**src/rtl/rf_pkg.sv**
```systemverilog
// rf_pkg: shared constants, slot state type and register address decode for the write arbiter
package rf_pkg;
    localparam int REG_ADDR_W = 5;
    localparam int XLEN       = 32;
    localparam int NREG       = 32;
    localparam int REQ_ALU    = 0;
    localparam int REQ_LOAD   = 1;
    localparam int REQ_CSR    = 2;
    typedef enum logic {EMPTY, FULL} slot_state_e;
    // x0 is hardwired zero and addresses past NREG select nothing
    function automatic logic [NREG-1:0] onehot_addr(input logic [REG_ADDR_W-1:0] addr);
        logic [NREG-1:0] v;
        v = '0;
        if (addr != '0) v[addr] = 1'b1;
        return v;
    endfunction
endpackage

```
**src/rtl/rf_write_arbiter_if.sv**
```systemverilog
// rf_write_arbiter_if: writeback requests, register-file load enables and pending-slot status
interface rf_write_arbiter_if #(
    parameter int NUM_REQ = 3,
    parameter int XLEN    = 32,
    parameter int NREG    = 32
);
    import rf_pkg::*;
    logic [NUM_REQ-1:0]            req_valid;
    logic [NUM_REQ-1:0]            req_ready;
    logic [NUM_REQ*REG_ADDR_W-1:0] req_addr;
    logic [NUM_REQ*XLEN-1:0]       req_data;
    logic                          wb_stall;
    logic [NREG-1:0]               rf_sel;
    logic [XLEN-1:0]               rf_wdata;
    logic                          pend_valid;
    logic [REG_ADDR_W-1:0]         pend_addr;
    modport master (
        output req_valid, req_addr, req_data, wb_stall,
        input  req_ready, rf_sel, rf_wdata, pend_valid, pend_addr
    );
    modport slave (
        input  req_valid, req_addr, req_data, wb_stall,
        output req_ready, rf_sel, rf_wdata, pend_valid, pend_addr
    );
endinterface

```
**src/rtl/rf_write_arbiter_rr_pick.sv**
```systemverilog
// rr_pick: one-hot grant among valid requesters; round-robin from ptr_i under RF_ARB_ROUND_ROBIN_EN, else lowest index wins
module rr_pick #(
    parameter int NUM_REQ = 3,
    parameter int PW      = (NUM_REQ > 1) ? $clog2(NUM_REQ) : 1
) (
    input  logic [NUM_REQ-1:0] valid_i,
`ifdef RF_ARB_ROUND_ROBIN_EN
    input  logic [PW-1:0]      ptr_i,
`endif
    output logic [NUM_REQ-1:0] grant_o
);
`ifdef RF_ARB_ROUND_ROBIN_EN
    logic [NUM_REQ-1:0] rot, pick;
    // rotate so the pointer sits at bit 0, take the lowest set bit, rotate back
    assign rot     = (valid_i >> ptr_i) | (valid_i << (NUM_REQ - int'(ptr_i)));
    assign pick    = rot & (-rot);
    assign grant_o = (pick << ptr_i) | (pick >> (NUM_REQ - int'(ptr_i)));
`else
    assign grant_o = valid_i & (-valid_i);
`endif
endmodule

```
**src/rtl/rf_write_arbiter.sv**
```systemverilog
// rf_write_arbiter: arbitrates writeback sources into a one-entry slot driving the register-file write port
// RF_ARB_ROUND_ROBIN_EN selects round-robin arbitration; fixed priority otherwise
module rf_write_arbiter #(
    parameter int NUM_REQ = 3,
    parameter int XLEN    = 32,
    parameter int NREG    = 32
) (
    input logic               clk,
    input logic               rst,
    rf_write_arbiter_if.slave bus
);
    import rf_pkg::*;
    slot_state_e           state_q, state_d;
    logic [REG_ADDR_W-1:0] slot_addr_q, slot_addr_d, win_addr;
    logic [XLEN-1:0]       slot_data_q, slot_data_d, win_data;
    logic [NUM_REQ-1:0]    pick, ready;
    logic                  slot_valid, drain, can_accept, grant;

`ifdef RF_ARB_ROUND_ROBIN_EN
    localparam int PW = (NUM_REQ > 1) ? $clog2(NUM_REQ) : 1;
    logic [PW-1:0] ptr_q, ptr_d;
    rr_pick #(.NUM_REQ(NUM_REQ), .PW(PW)) u_pick (.valid_i(bus.req_valid), .ptr_i(ptr_q), .grant_o(pick));
    always_comb begin
        ptr_d = ptr_q;
        for (int i = 0; i < NUM_REQ; i++)
            if (ready[i]) ptr_d = (i == NUM_REQ - 1) ? '0 : PW'(i + 1);
    end
    always_ff @(posedge clk or negedge rst) begin
        if (!rst) ptr_q <= '0;
        else      ptr_q <= ptr_d;
    end
`else
    rr_pick #(.NUM_REQ(NUM_REQ)) u_pick (.valid_i(bus.req_valid), .grant_o(pick));
`endif

    assign slot_valid = (state_q == FULL);
    assign drain      = slot_valid & ~bus.wb_stall;
    assign can_accept = ~slot_valid | drain;
    assign ready      = can_accept ? pick : '0;
    assign grant      = |ready;

    always_comb begin
        win_addr = '0;
        win_data = '0;
        for (int i = 0; i < NUM_REQ; i++)
            if (ready[i]) begin
                win_addr = bus.req_addr[REG_ADDR_W*i +: REG_ADDR_W];
                win_data = bus.req_data[XLEN*i +: XLEN];
            end
    end

    // a grant reloads the slot even while it drains, keeping one write per cycle
    always_comb begin
        state_d     = state_q;
        slot_addr_d = slot_addr_q;
        slot_data_d = slot_data_q;
        if (grant) begin
            state_d     = FULL;
            slot_addr_d = win_addr;
            slot_data_d = win_data;
        end else if (drain) begin
            state_d = EMPTY;
        end
    end

    always_ff @(posedge clk or negedge rst) begin
        if (!rst) begin
            state_q     <= EMPTY;
            slot_addr_q <= '0;
            slot_data_q <= '0;
        end else begin
            state_q     <= state_d;
            slot_addr_q <= slot_addr_d;
            slot_data_q <= slot_data_d;
        end
    end

    assign bus.req_ready  = ready;
    assign bus.rf_sel     = drain ? onehot_addr(slot_addr_q) : '0;
    assign bus.rf_wdata   = slot_data_q;
    assign bus.pend_valid = slot_valid;
    assign bus.pend_addr  = slot_addr_q;
endmodule
```
**src/flat_wrapper.sv**
```systemverilog
// flat-port wrapper written by rule: the top's interface ports become plain ports
module rf_write_arbiter_flat import rf_pkg::*;
#(
    parameter int NUM_REQ = 3,
    parameter int XLEN    = 32,
    parameter int NREG    = 32
)
  (clk, rst, bus_req_valid, bus_req_addr, bus_req_data, bus_wb_stall, bus_req_ready, bus_rf_sel, bus_rf_wdata, bus_pend_valid, bus_pend_addr);
  rf_write_arbiter_if #(.NUM_REQ(NUM_REQ), .XLEN(XLEN), .NREG(NREG)) bus_i ();
  input logic clk;
  input logic rst;
  input wire logic [$bits(bus_i.req_valid)-1:0] bus_req_valid;
  input wire logic [$bits(bus_i.req_addr)-1:0] bus_req_addr;
  input wire logic [$bits(bus_i.req_data)-1:0] bus_req_data;
  input wire logic [$bits(bus_i.wb_stall)-1:0] bus_wb_stall;
  output wire logic [$bits(bus_i.req_ready)-1:0] bus_req_ready;
  output wire logic [$bits(bus_i.rf_sel)-1:0] bus_rf_sel;
  output wire logic [$bits(bus_i.rf_wdata)-1:0] bus_rf_wdata;
  output wire logic [$bits(bus_i.pend_valid)-1:0] bus_pend_valid;
  output wire logic [$bits(bus_i.pend_addr)-1:0] bus_pend_addr;
  assign bus_i.req_valid = bus_req_valid;
  assign bus_i.req_addr = bus_req_addr;
  assign bus_i.req_data = bus_req_data;
  assign bus_i.wb_stall = bus_wb_stall;
  assign bus_req_ready = bus_i.req_ready;
  assign bus_rf_sel = bus_i.rf_sel;
  assign bus_rf_wdata = bus_i.rf_wdata;
  assign bus_pend_valid = bus_i.pend_valid;
  assign bus_pend_addr = bus_i.pend_addr;
  rf_write_arbiter #(.NUM_REQ(NUM_REQ), .XLEN(XLEN), .NREG(NREG)) u_core (.clk(clk), .rst(rst), .bus(bus_i));
endmodule
```
**config.mk**
```make
export PLATFORM = ihp-sg13g2
export DESIGN_NAME = rf_write_arbiter_flat
export DESIGN_NICKNAME = d
export VERILOG_FILES = /design/src/rtl/rf_pkg.sv /design/src/rtl/rf_write_arbiter_if.sv /design/src/rtl/rf_write_arbiter_rr_pick.sv /design/src/rtl/rf_write_arbiter.sv /design/src/flat_wrapper.sv
export SDC_FILE = /design/constraint.sdc
export NUM_CORES = 1
export LEC_CHECK = 0
export ABC_CLOCK_PERIOD_IN_PS = 1500
export BUFFER_PORTS_ARGS = -buffer_cell sg13g2_buf_2
export CORE_MARGIN = 20
export CORE_UTILIZATION = 42
export DETAILED_ROUTE_END_ITERATION = 7
export PLACE_DENSITY = 0.78
export RECOVER_POWER = 100
export SYNTH_ARGS = -nofsm -noshare
export SYNTH_HDL_FRONTEND = slang
export SYNTH_HIERARCHICAL = 1
export SYNTH_SLANG_ARGS = --single-unit
```
**constraint.sdc**
```tcl
create_clock -name clk -period 1.5 [get_ports clk]
set_input_delay 0.075 -clock clk [delete_from_list [all_inputs] [get_ports clk]]
set_output_delay 0.075 -clock clk [all_outputs]
set_load 0.01 [all_outputs]
```
==> results of run 1 <==
per-stage QoR:
step / utilization (%) / hold slack, ns / worst slack (ns) / std cells
2_1_floorplan: - / 0.1720 / 0.6343 / 317
3_3_place_gp: 58.07 / 0.2718 / 0.2723 / 522
3_5_place_dp: 58.07 / 0.2755 / 0.2229 / 522
4_1_cts: 59.40 / 0.03302 / 0.1784 / 533
5_1_grt: 58.02 / 0.02238 / 0.05767 / 533
6_report: 58.02 / 0.04424 / 0.1898 / 533
power by group through the flow:
stage,clock network [W],logic (W),registers (W)
2_1_floorplan,0,0.000314,0.00168
3_3_place_gp,0,0.000637,0.00165
3_5_place_dp,0,0.000652,0.00166
4_1_cts,0.000473,0.000653,0.00164
5_1_grt,0.000523,0.000669,0.00165
6_report,0.000458,0.000609,0.00164
state kept, by name (all words and copies together), names as in the netlist:
register / flops
u_core/bus.rf_wdata: 32
u_core/bus.pend_addr: 5
u_core/bus.pend_valid: 1
Yosys cell counts:
master | number | area, µm²
nor2b_1 | 2 | 18.14
or2_2 | 1 | 10.89
a22oi_1 | 37 | 401.4
nand3b_1 | 1 | 12.70
nand4_1 | 1 | 10.89
a21o_1 | 37 | 469.9
nand2_1 | 42 | 304.8
dfrbpq_1 | 38 | 1862
inv_1 | 3 | 16.33
nand2_2 | 3 | 32.66
nor2_1 | 69 | 500.8
nor3_1 | 1 | 9.072
and2_2 | 1 | 10.89
tielo | 1 | 7.258
nor4_1 | 3 | 32.66
buf_4 | 6 | 87.09
and2_1 | 1 | 9.072
buf_1 | 6 | 43.55
nor2b_2 | 1 | 12.70
buf_8 | 7 | 165.1
nand2b_1 | 4 | 36.29
nor3_2 | 2 | 32.66
nand3_1 | 1 | 9.072
buf_16 | 3 | 136.1
o21ai_1 | 37 | 335.7
inv_2 | 1 | 7.258
buf_2 | 8 | 72.58
per-layer routing:
layer | vias to the layer above | part of all wire [%]
Metal5 | - | 0
Metal3 | 86 | 50
Metal4 | 0 | 2.2
Metal2 | 1368 | 48
Metal1 | 1554 | -
placed cells by master, fill, tap and decap left out:
cell,count
buf_2,121
buf_1,114
nor2_1,69
nand2_1,45
dfrbpq_1,38
a21o_1,37
a22oi_1,37
o21ai_1,37
buf_4,9
inv_1,5
nand2b_1,4
nor4_1,3
and2_1,2
nor2b_1,2
nor3_2,2
nand3_1,1
nand4_1,1
nand3b_1,1
nor3_1,1
or2_1,1
tielo,1
nor2b_2,1
inv_2,1
cell families after synthesis:
logic type	after synthesis	share of synthesized area, %
AND/OR/NAND/NOR	133	22.45
AO/OA/AOI/OAI	111	25.97
flip-flops	38	40.06
buffers and inverters	34	11.36
other	1	0.1562
worst min path at each step:
| stage | from | end | slack (ns) | depth (start not counted) |
|---|---|---|---|---|
| 4_1_cts | bus_req_data[85] | u_core/bus.rf_wdata[21] | 0.03 | 3 |
| 3_5_place_dp | u_core/bus.rf_wdata[16] | u_core/bus.rf_wdata[16] | 0.28 | 2 |
| 6_report | bus_req_data[85] | u_core/bus.rf_wdata[21] | 0.04 | 3 |
| 5_1_grt | bus_req_data[72] | u_core/bus.rf_wdata[8] | 0.02 | 3 |
| 3_3_place_gp | u_core/bus.rf_wdata[0] | u_core/bus.rf_wdata[0] | 0.27 | 2 |
| 2_1_floorplan | rst | u_core/bus.pend_addr[0] | 0.17 | 0 |
tightest hold or removal path, delay by kind of cell:
family                 cells  cell delay [ns]
and+or+nand+nor            1             0.06
AOI/OAI and AO/OA          1             0.05
buffers and inverters      1             0.06
cell type report:
type                       instances  area share [%]
clock buffer                       9           2.108
clock inverter                     2          0.1757
inverter                           4          0.3807
multi-input combinational        244           36.11
sequential                        38           30.04
tie                                1          0.1171
timing repair buffer             235           31.07
==> impl_metrics.json, run 1 <==
{
  "status": "finished clean",
  "timing.fmax_mhz": 763.2,
  "numCtsBuffers": 9,
  "port_buffers": 188,
  "antenna_found_initial": 0,
  "r2r-end": "u_core/bus.rf_wdata[18]",
  "drt_wl_total_um": 15160,
  "io_pins": 190,
  "via_count": 3008,
  "crit_start": "u_core/bus.pend_addr[1]",
  "drtPass1Iterations": 4,
  "netSwitchingPower_w": 0.0006432,
  "insertion_delay_ns": 0.23,
  "worst_pin_slew_ns": 0.4559,
  "finalPower_w": 0.002705,
  "cp.arrival_ns": 1.24,
  "core_mm2": 0.01068,
  "crit_buf_inv": 1,
  "cp-endpoint": "bus_rf_sel[3]",
  "rsz0062_at_grt": "false",
  "r2r-start": "u_core/bus.pend_valid",
  "die_area_mm2": 0.02108,
  "num-fill-cells": 667,
  "wl_metal2_um": 7313,
  "setup_viol": 0,
  "die_w_um": 145.2,
  "worstSetupPathType": "register to output pin",
  "ys_seq_area_share_pct": 40.06,
  "crit_fanout": 8,
  "grt_pass1_vias": 3107,
  "p_seq_share_pct": 60.6,
  "maxCapViolCount": 0,
  "cp-end-kind": "output pin",
  "grt_max_degree": 9,
  "drive_above_1_share_pct": 25.14,
  "slew_headroom_pct": 81.82,
  "path_cells": "nand4_1 > nor4_1 > buf_1",
  "use_metal3_pct": 16.59,
  "clockRootBuffer": "buf_4",
  "ctsHtreeMaxLevel": 3,
  "power_density_mw_per_mm2": 436.5,
  "rrSetupSlack_ns": 0.21,
  "p_int_w": 0.002061,
  "hold_class": "primary input to register",
  "cts-hold-fix-buffers": 0,
  "hold_viol_final": 0,
  "required_ns": 1.42,
  "grt.overflow.total": 0,
  "fin_crit_ns": 1.310,
  "path_clk_slew_ns": 0.04,
  "cpMaxStageDelayCell": "nand4_1",
  "clock_skew_ns": 0.003272,
  "syn_to_final_growth_pct": 33.29,
  "gp_congestion": 0.6389,
  "ff_latch_area_mm2": 0.001862,
  "synth_seq_cells": 38,
  "num_rows": 27,
  "grt_pass1_wl_um": 22370,
  "switching_share_pct": 23.78,
  "ir_worst_vdd_mv": 4.203,
  "crit_path_max_incr_delay_ns": 0.42,
  "postCtsSetupRepairBufs": 0,
  "p_clk_share_pct": 16.9,
  "antenna_cells": 0,
  "fin_area_mm2": 0.006196,
  "ys_types": 27,
  "r2r_cells": 6,
  "syn_nets": 434,
  "ys_warn_count": 5,
  "nets": 650,
  "drv_fanout": 0,
  "antenna_left": 0,
  "clock-sinks": 38,
  "n_tap_cell": 0,
  "busiest_layer": "Metal2",
  "grt_util_metal4_pct": 0,
  "placed_area_mm2": 0.006202,
  "synth_cells": 317,
  "track_usage_pct": 9.671,
  "cts_resized": 0,
  "avgViaCountPerCell": 5.644,
  "hpwl_um": 12950,
  "cts_buffer_depth": 2,
  "cts_tree": "built",
  "drt_iter0_markers": 143,
  "grt_use_metal2_pct": 22.76,
  "multi_input_area_mm2": 0.002237,
  "setup-tns-final_ns": 0,
  "comb_power_share_pct": 22.5,
  "start_util_pct": 43.53,
  "routed-wl-metal4_um": 333,
  "wl_metal3_um": 7515,
  "finalMaxSlewViolations": 0,
  "critPathLaunchType": "register",
  "p_leak_nw": 303.4,
  "avgSynthCellArea_um2": 14.66,
  "wl_per_cell_um": 28.45,
  "drc": 0,
  "synth_area_mm2": 0.004648,
  "cp_top_family": "simple AND/OR/NAND/NOR gates",
  "fp.dieH_um": 145.2,
  "crit_cells": 3,
  "fin_crit_sh_pct": 87.35
}
(Power assumes the default switching activity.)
==> inputs of run 2 (changes only) <==
--- a/config.mk
+++ b/config.mk
@@ -10,6 +10,7 @@
 export CORE_MARGIN = 20
 export CORE_UTILIZATION = 42
 export DETAILED_ROUTE_END_ITERATION = 7
+export MAX_ROUTING_LAYER = Metal4
 export PLACE_DENSITY = 0.78
 export RECOVER_POWER = 100
 export SYNTH_ARGS = -nofsm -noshare
==> impl_metrics.json, run 2 (synthesized netlist as in run 1, its figures left out) <==
{
  "finalMaxSlewViolations": 0,
  "gp_congestion": 0.7895,
  "port_buffers": 188,
  "cp-end-kind": "output pin",
  "numCtsBuffers": 9,
  "ir_worst_vdd_mv": 4.208,
  "cts_tree": "built",
  "largest_register_ffs": 32,
  "crit_path_max_incr_delay_ns": 0.43,
  "multi_input_area_mm2": 0.002237,
  "power_density_mw_per_mm2": 436.1,
  "antenna_cells": 0,
  "grt_max_degree": 9,
  "cts_resized": 0,
  "grt.overflow.total": 0,
  "drc": 0,
  "fin_crit_ns": 1.313,
  "io_pins": 190,
  "setup_viol": 0,
  "hold_class": "primary input to register",
  "syn_to_final_growth_pct": 33.29,
  "drive_above_1_share_pct": 25.14,
  "critPathLaunchType": "register",
  "maxCapViolCount": 0,
  "status": "finished clean",
  "insertion_delay_ns": 0.23,
  "cp.arrival_ns": 1.24,
  "hpwl_um": 12950,
  "drv_fanout": 0,
  "die_area_mm2": 0.02108,
  "p_leak_nw": 303.4,
  "num-fill-cells": 667,
  "required_ns": 1.42,
  "track_usage_pct": 13.46,
  "postCtsSetupRepairBufs": 0,
  "fin_cells": 533,
  "worstSetupPathType": "register to output pin",
  "grt_pass1_wl_um": 22350,
  "dp.cells": 522,
  "rsz0062_at_grt": "false",
  "wl_per_cell_um": 28.43,
  "cpMaxStageDelayCell": "nand4_1",
  "fin_ws_ns": 0.1874,
  "final_cell_mix": "buf_2 (121), buf_1 (114), nor2_1 (69), nand2_1 (45), dfrbpq_1 (38)",
  "drt_iter0_markers": 146,
  "cts_buffer_depth": 2,
  "fp.dieH_um": 145.2,
  "layout_commonest_cell": "buf_2",
  "path_cells": "nand4_1 > nor4_1 > buf_1",
  "slew_headroom_pct": 81.59,
  "crit_fanout": 8,
  "drtPass1Iterations": 4,
  "ff_latch_area_mm2": 0.001862,
  "placed_area_mm2": 0.006202,
  "worst_pin_slew_ns": 0.4615,
  "timing.fmax_mhz": 761.8,
  "dpl_worst_slack_ns": 0.2229,
  "core_mm2": 0.01068,
  "drt_wl_total_um": 15160,
  "n_tap_cell": 0,
  "final_core_util_pct": 58.02,
  "path_clk_slew_ns": 0.04,
  "fin_crit_sh_pct": 87.51,
  "cts-hold-fix-buffers": 0,
  "start_util_pct": 43.53,
  "num_rows": 27,
  "clockRootBuffer": "buf_4",
  "avgViaCountPerCell": 5.606,
  "clock-sinks": 38,
  "setup-tns-final_ns": 0,
  "antenna_left": 0,
  "hold_viol_final": 0,
  "rrSetupSlack_ns": 0.22,
  "fin_area_mm2": 0.006196,
  "ctsHtreeMaxLevel": 3,
  "via_count": 2988,
  "die_w_um": 145.2,
  "antenna_found_initial": 0,
  "clock_skew_ns": 0.003517,
  "grt_pass1_vias": 3122,
  "nets": 650
}
[run 2: cell counts in the layout (fill, tap and decap cells not counted)]
No cell type changed its count.
[run 2: metrics by stage]
stage,hold slack [ns],power (W)
6_report,0.04513,0.002702
5_1_grt,0.02238,0.002842
4_1_cts,0.03302,0.002770
3_5_place_dp,0.2755,0.002309
3_3_place_gp,0.2718,0.002288
2_1_floorplan,0.1720,0.001992
[run 2: path summary, 6_finish.rpt]
path                                               from                 endpoint  cells after the start
worst max register to register    u_core/bus.pend_valid  u_core/bus.rf_wdata[24]                      6
max in group asynchronous                           rst  u_core/bus.rf_wdata[21]                      3
min in group asynchronous                           rst   u_core/bus.rf_wdata[7]                      1
worst min register to register  u_core/bus.rf_wdata[29]  u_core/bus.rf_wdata[29]                      2
worst max-delay path            u_core/bus.pend_addr[1]            bus_rf_sel[3]                      3
worst min-delay path                   bus_req_data[85]  u_core/bus.rf_wdata[21]                      3
[run 2: per-layer routing]
layer	track usage (%)	routed length, µm	up-vias
Metal1	-	-	1554
Metal2	22.80	7272	1335
Metal3	16.55	7459	99
Metal4	0	423	0
Metal5	-	0	-
[run 2: area by class of cell]
type | count | share of cell area, %
inverters | 4 | 0.3807
clock buffers | 9 | 2.108
multi-input cells | 244 | 36.11
repair buffers | 235 | 31.07
tie cells | 1 | 0.1171
flip-flops and latches | 38 | 30.04
clock inverters | 2 | 0.1757
[run 2: power breakdown]
part           internal [W]  switching, W
registers           0.00157     0.0000638
clock network      0.000224      0.000232
logic              0.000263      0.000344
total               0.00206      0.000641
[run 2: critical path: cells and delay by family (launching register included)]
kind	cells	cell delay [ns]
DFF	1	0.24
and+or+nand+nor	2	0.62
buffers and inverters	1	0.15
==> inputs of run 3 (changes only) <==
--- a/config.mk
+++ b/config.mk
@@ -5,14 +5,13 @@
 export SDC_FILE = /design/constraint.sdc
 export NUM_CORES = 1
 export LEC_CHECK = 0
-export ABC_CLOCK_PERIOD_IN_PS = 1500
 export BUFFER_PORTS_ARGS = -buffer_cell sg13g2_buf_2
 export CORE_MARGIN = 20
 export CORE_UTILIZATION = 42
 export DETAILED_ROUTE_END_ITERATION = 7
 export MAX_ROUTING_LAYER = Metal4
 export PLACE_DENSITY = 0.78
-export RECOVER_POWER = 100
+export RECOVER_POWER = 50
 export SYNTH_ARGS = -nofsm -noshare
 export SYNTH_HDL_FRONTEND = slang
 export SYNTH_HIERARCHICAL = 1
==> impl_metrics.json, run 3 (synthesized netlist as in run 1, its figures left out) <==
{
  "cts-hold-fix-buffers": 0,
  "track_usage_pct": 13.46,
  "setup-tns-final_ns": 0,
  "grt_pass1_wl_um": 22350,
  "postCtsSetupRepairBufs": 0,
  "rsz0062_at_grt": "false",
  "r2r_cells": 6,
  "insertion_delay_ns": 0.23,
  "drc": 0,
  "fin_crit_ns": 1.312,
  "antenna_cells": 0,
  "cts_tree": "built",
  "whs_endpoint": "u_core/bus.rf_wdata[21]",
  "rrSetupSlack_ns": 0.28,
  "maxCapViolCount": 0,
  "layout_commonest_cell": "buf_2",
  "slew_headroom_pct": 82.16,
  "syn_to_final_growth_pct": 34.97,
  "r2r-end": "u_core/bus.rf_wdata[24]",
  "grt_max_degree": 9,
  "placed_area_mm2": 0.006202,
  "path_clk_slew_ns": 0.04,
  "fin_crit_sh_pct": 87.47,
  "die_area_mm2": 0.02108,
  "critPathLaunchType": "register",
  "finalMaxSlewViolations": 0,
  "timing.fmax_mhz": 762.1,
  "drv_fanout": 0,
  "p_leak_nw": 302.8,
  "cp-end-kind": "output pin",
  "r2r-start": "u_core/bus.pend_valid",
  "fp.dieH_um": 145.2,
  "num_rows": 27,
  "gp_congestion": 0.7895,
  "nets": 650,
  "antenna_left": 0,
  "fin_area_mm2": 0.006274,
  "cp.arrival_ns": 1.24,
  "drt_wl_total_um": 15240,
  "dpl_worst_slack_ns": 0.2229,
  "worstSetupPathType": "register to output pin",
  "drt_iter0_markers": 151,
  "whs_ns": 0.04661,
  "clockRootBuffer": "buf_4",
  "hold_viol_final": 0,
  "hpwl_um": 12950,
  "hp-start": "bus_req_data[85]",
  "fin_ws_ns": 0.1879,
  "min_path_cells": 3,
  "via_count": 3019,
  "grt_pass1_vias": 3122,
  "n_tap_cell": 0,
  "finalPower_w": 0.002712,
  "ir_worst_vdd_mv": 3.985,
  "drtPass1Iterations": 4,
  "worst_pin_slew_ns": 0.4474,
  "cts_resized": 0,
  "largest_register_ffs": 32,
  "setup_viol": 0,
  "clock-sinks": 38,
  "antenna_found_initial": 0,
  "status": "finished clean",
  "grt.overflow.total": 0,
  "clock_skew_ns": 0.003851,
  "port_buffers": 188,
  "final_cell_mix": "buf_2 (156), buf_1 (79), nor2_1 (69), nand2_1 (42), dfrbpq_1 (38)",
  "wl_per_cell_um": 28.59,
  "core_mm2": 0.01068,
  "avgViaCountPerCell": 5.664,
  "numCtsBuffers": 9,
  "start_util_pct": 43.53,
  "power_density_mw_per_mm2": 432.3,
  "ctsHtreeMaxLevel": 3,
  "die_w_um": 145.2,
  "drive_above_1_share_pct": 32.65,
  "io_pins": 190,
  "hold_class": "primary input to register",
  "required_ns": 1.42,
  "crit_fanout": 8,
  "cts_buffer_depth": 2
}
==> run 3: worst max-delay path by stage <==
stage / start / end / slack, ns / cells after the start
after floorplan: u_core/bus.pend_valid / u_core/bus.rf_wdata[18] / 0.63 / 6
after global placement: bus_req_valid[0] / u_core/bus.pend_addr[2] / 0.27 / 7
after detailed placement: bus_req_valid[0] / u_core/bus.rf_wdata[28] / 0.22 / 7
after CTS: u_core/bus.pend_addr[1] / bus_rf_sel[3] / 0.18 / 3
after global routing: u_core/bus.pend_addr[1] / bus_rf_sel[3] / 0.09 / 3
final: u_core/bus.pend_addr[1] / bus_rf_sel[3] / 0.19 / 3
==> run 3: final cells by class <==
class	instances	area [µm²]
Clock buffer	9	130.6
Clock inverter	2	10.89
Fill cell	649	4405
Inverter	4	23.59
Multi-Input combinational cell	244	2252
Sequential cell	38	1862
Tie cell	1	7.258
Timing Repair Buffer	235	1989
==> run 3: routing by layer <==
| metal | vias to the layer above | track usage [%] | share of wire, % | wire, µm |
|---|---|---|---|---|
| Metal1 | 1552 | - | - | - |
| Metal2 | 1368 | 22.80 | 47 | 7201 |
| Metal3 | 99 | 16.55 | 49 | 7533 |
| Metal4 | 0 | 0 | 3.3 | 506 |
| Metal5 | - | - | 0 | 0 |
==> run 3: per-stage QoR <==
stage                     util, %  instances
after CTS                   59.40        533
after floorplan                 -        317
after global placement      58.07        522
after detailed placement    58.07        522
final                       58.75        533
after global routing        58.75        533
==> run 3: critical path: stages, from the launching register on <==
cell and delay, ns:
dfrbpq_1 0.25, nand4_1 0.42, nor4_1 0.20, buf_2 0.15
==> run 3: power by group <==
part | total (W) | switching, W | internal [W]
logic | 0.000618 | 0.000347 | 0.000271
clock network | 0.000455 | 0.000231 | 0.000224
registers | 0.00164 | 0.0000650 | 0.00157
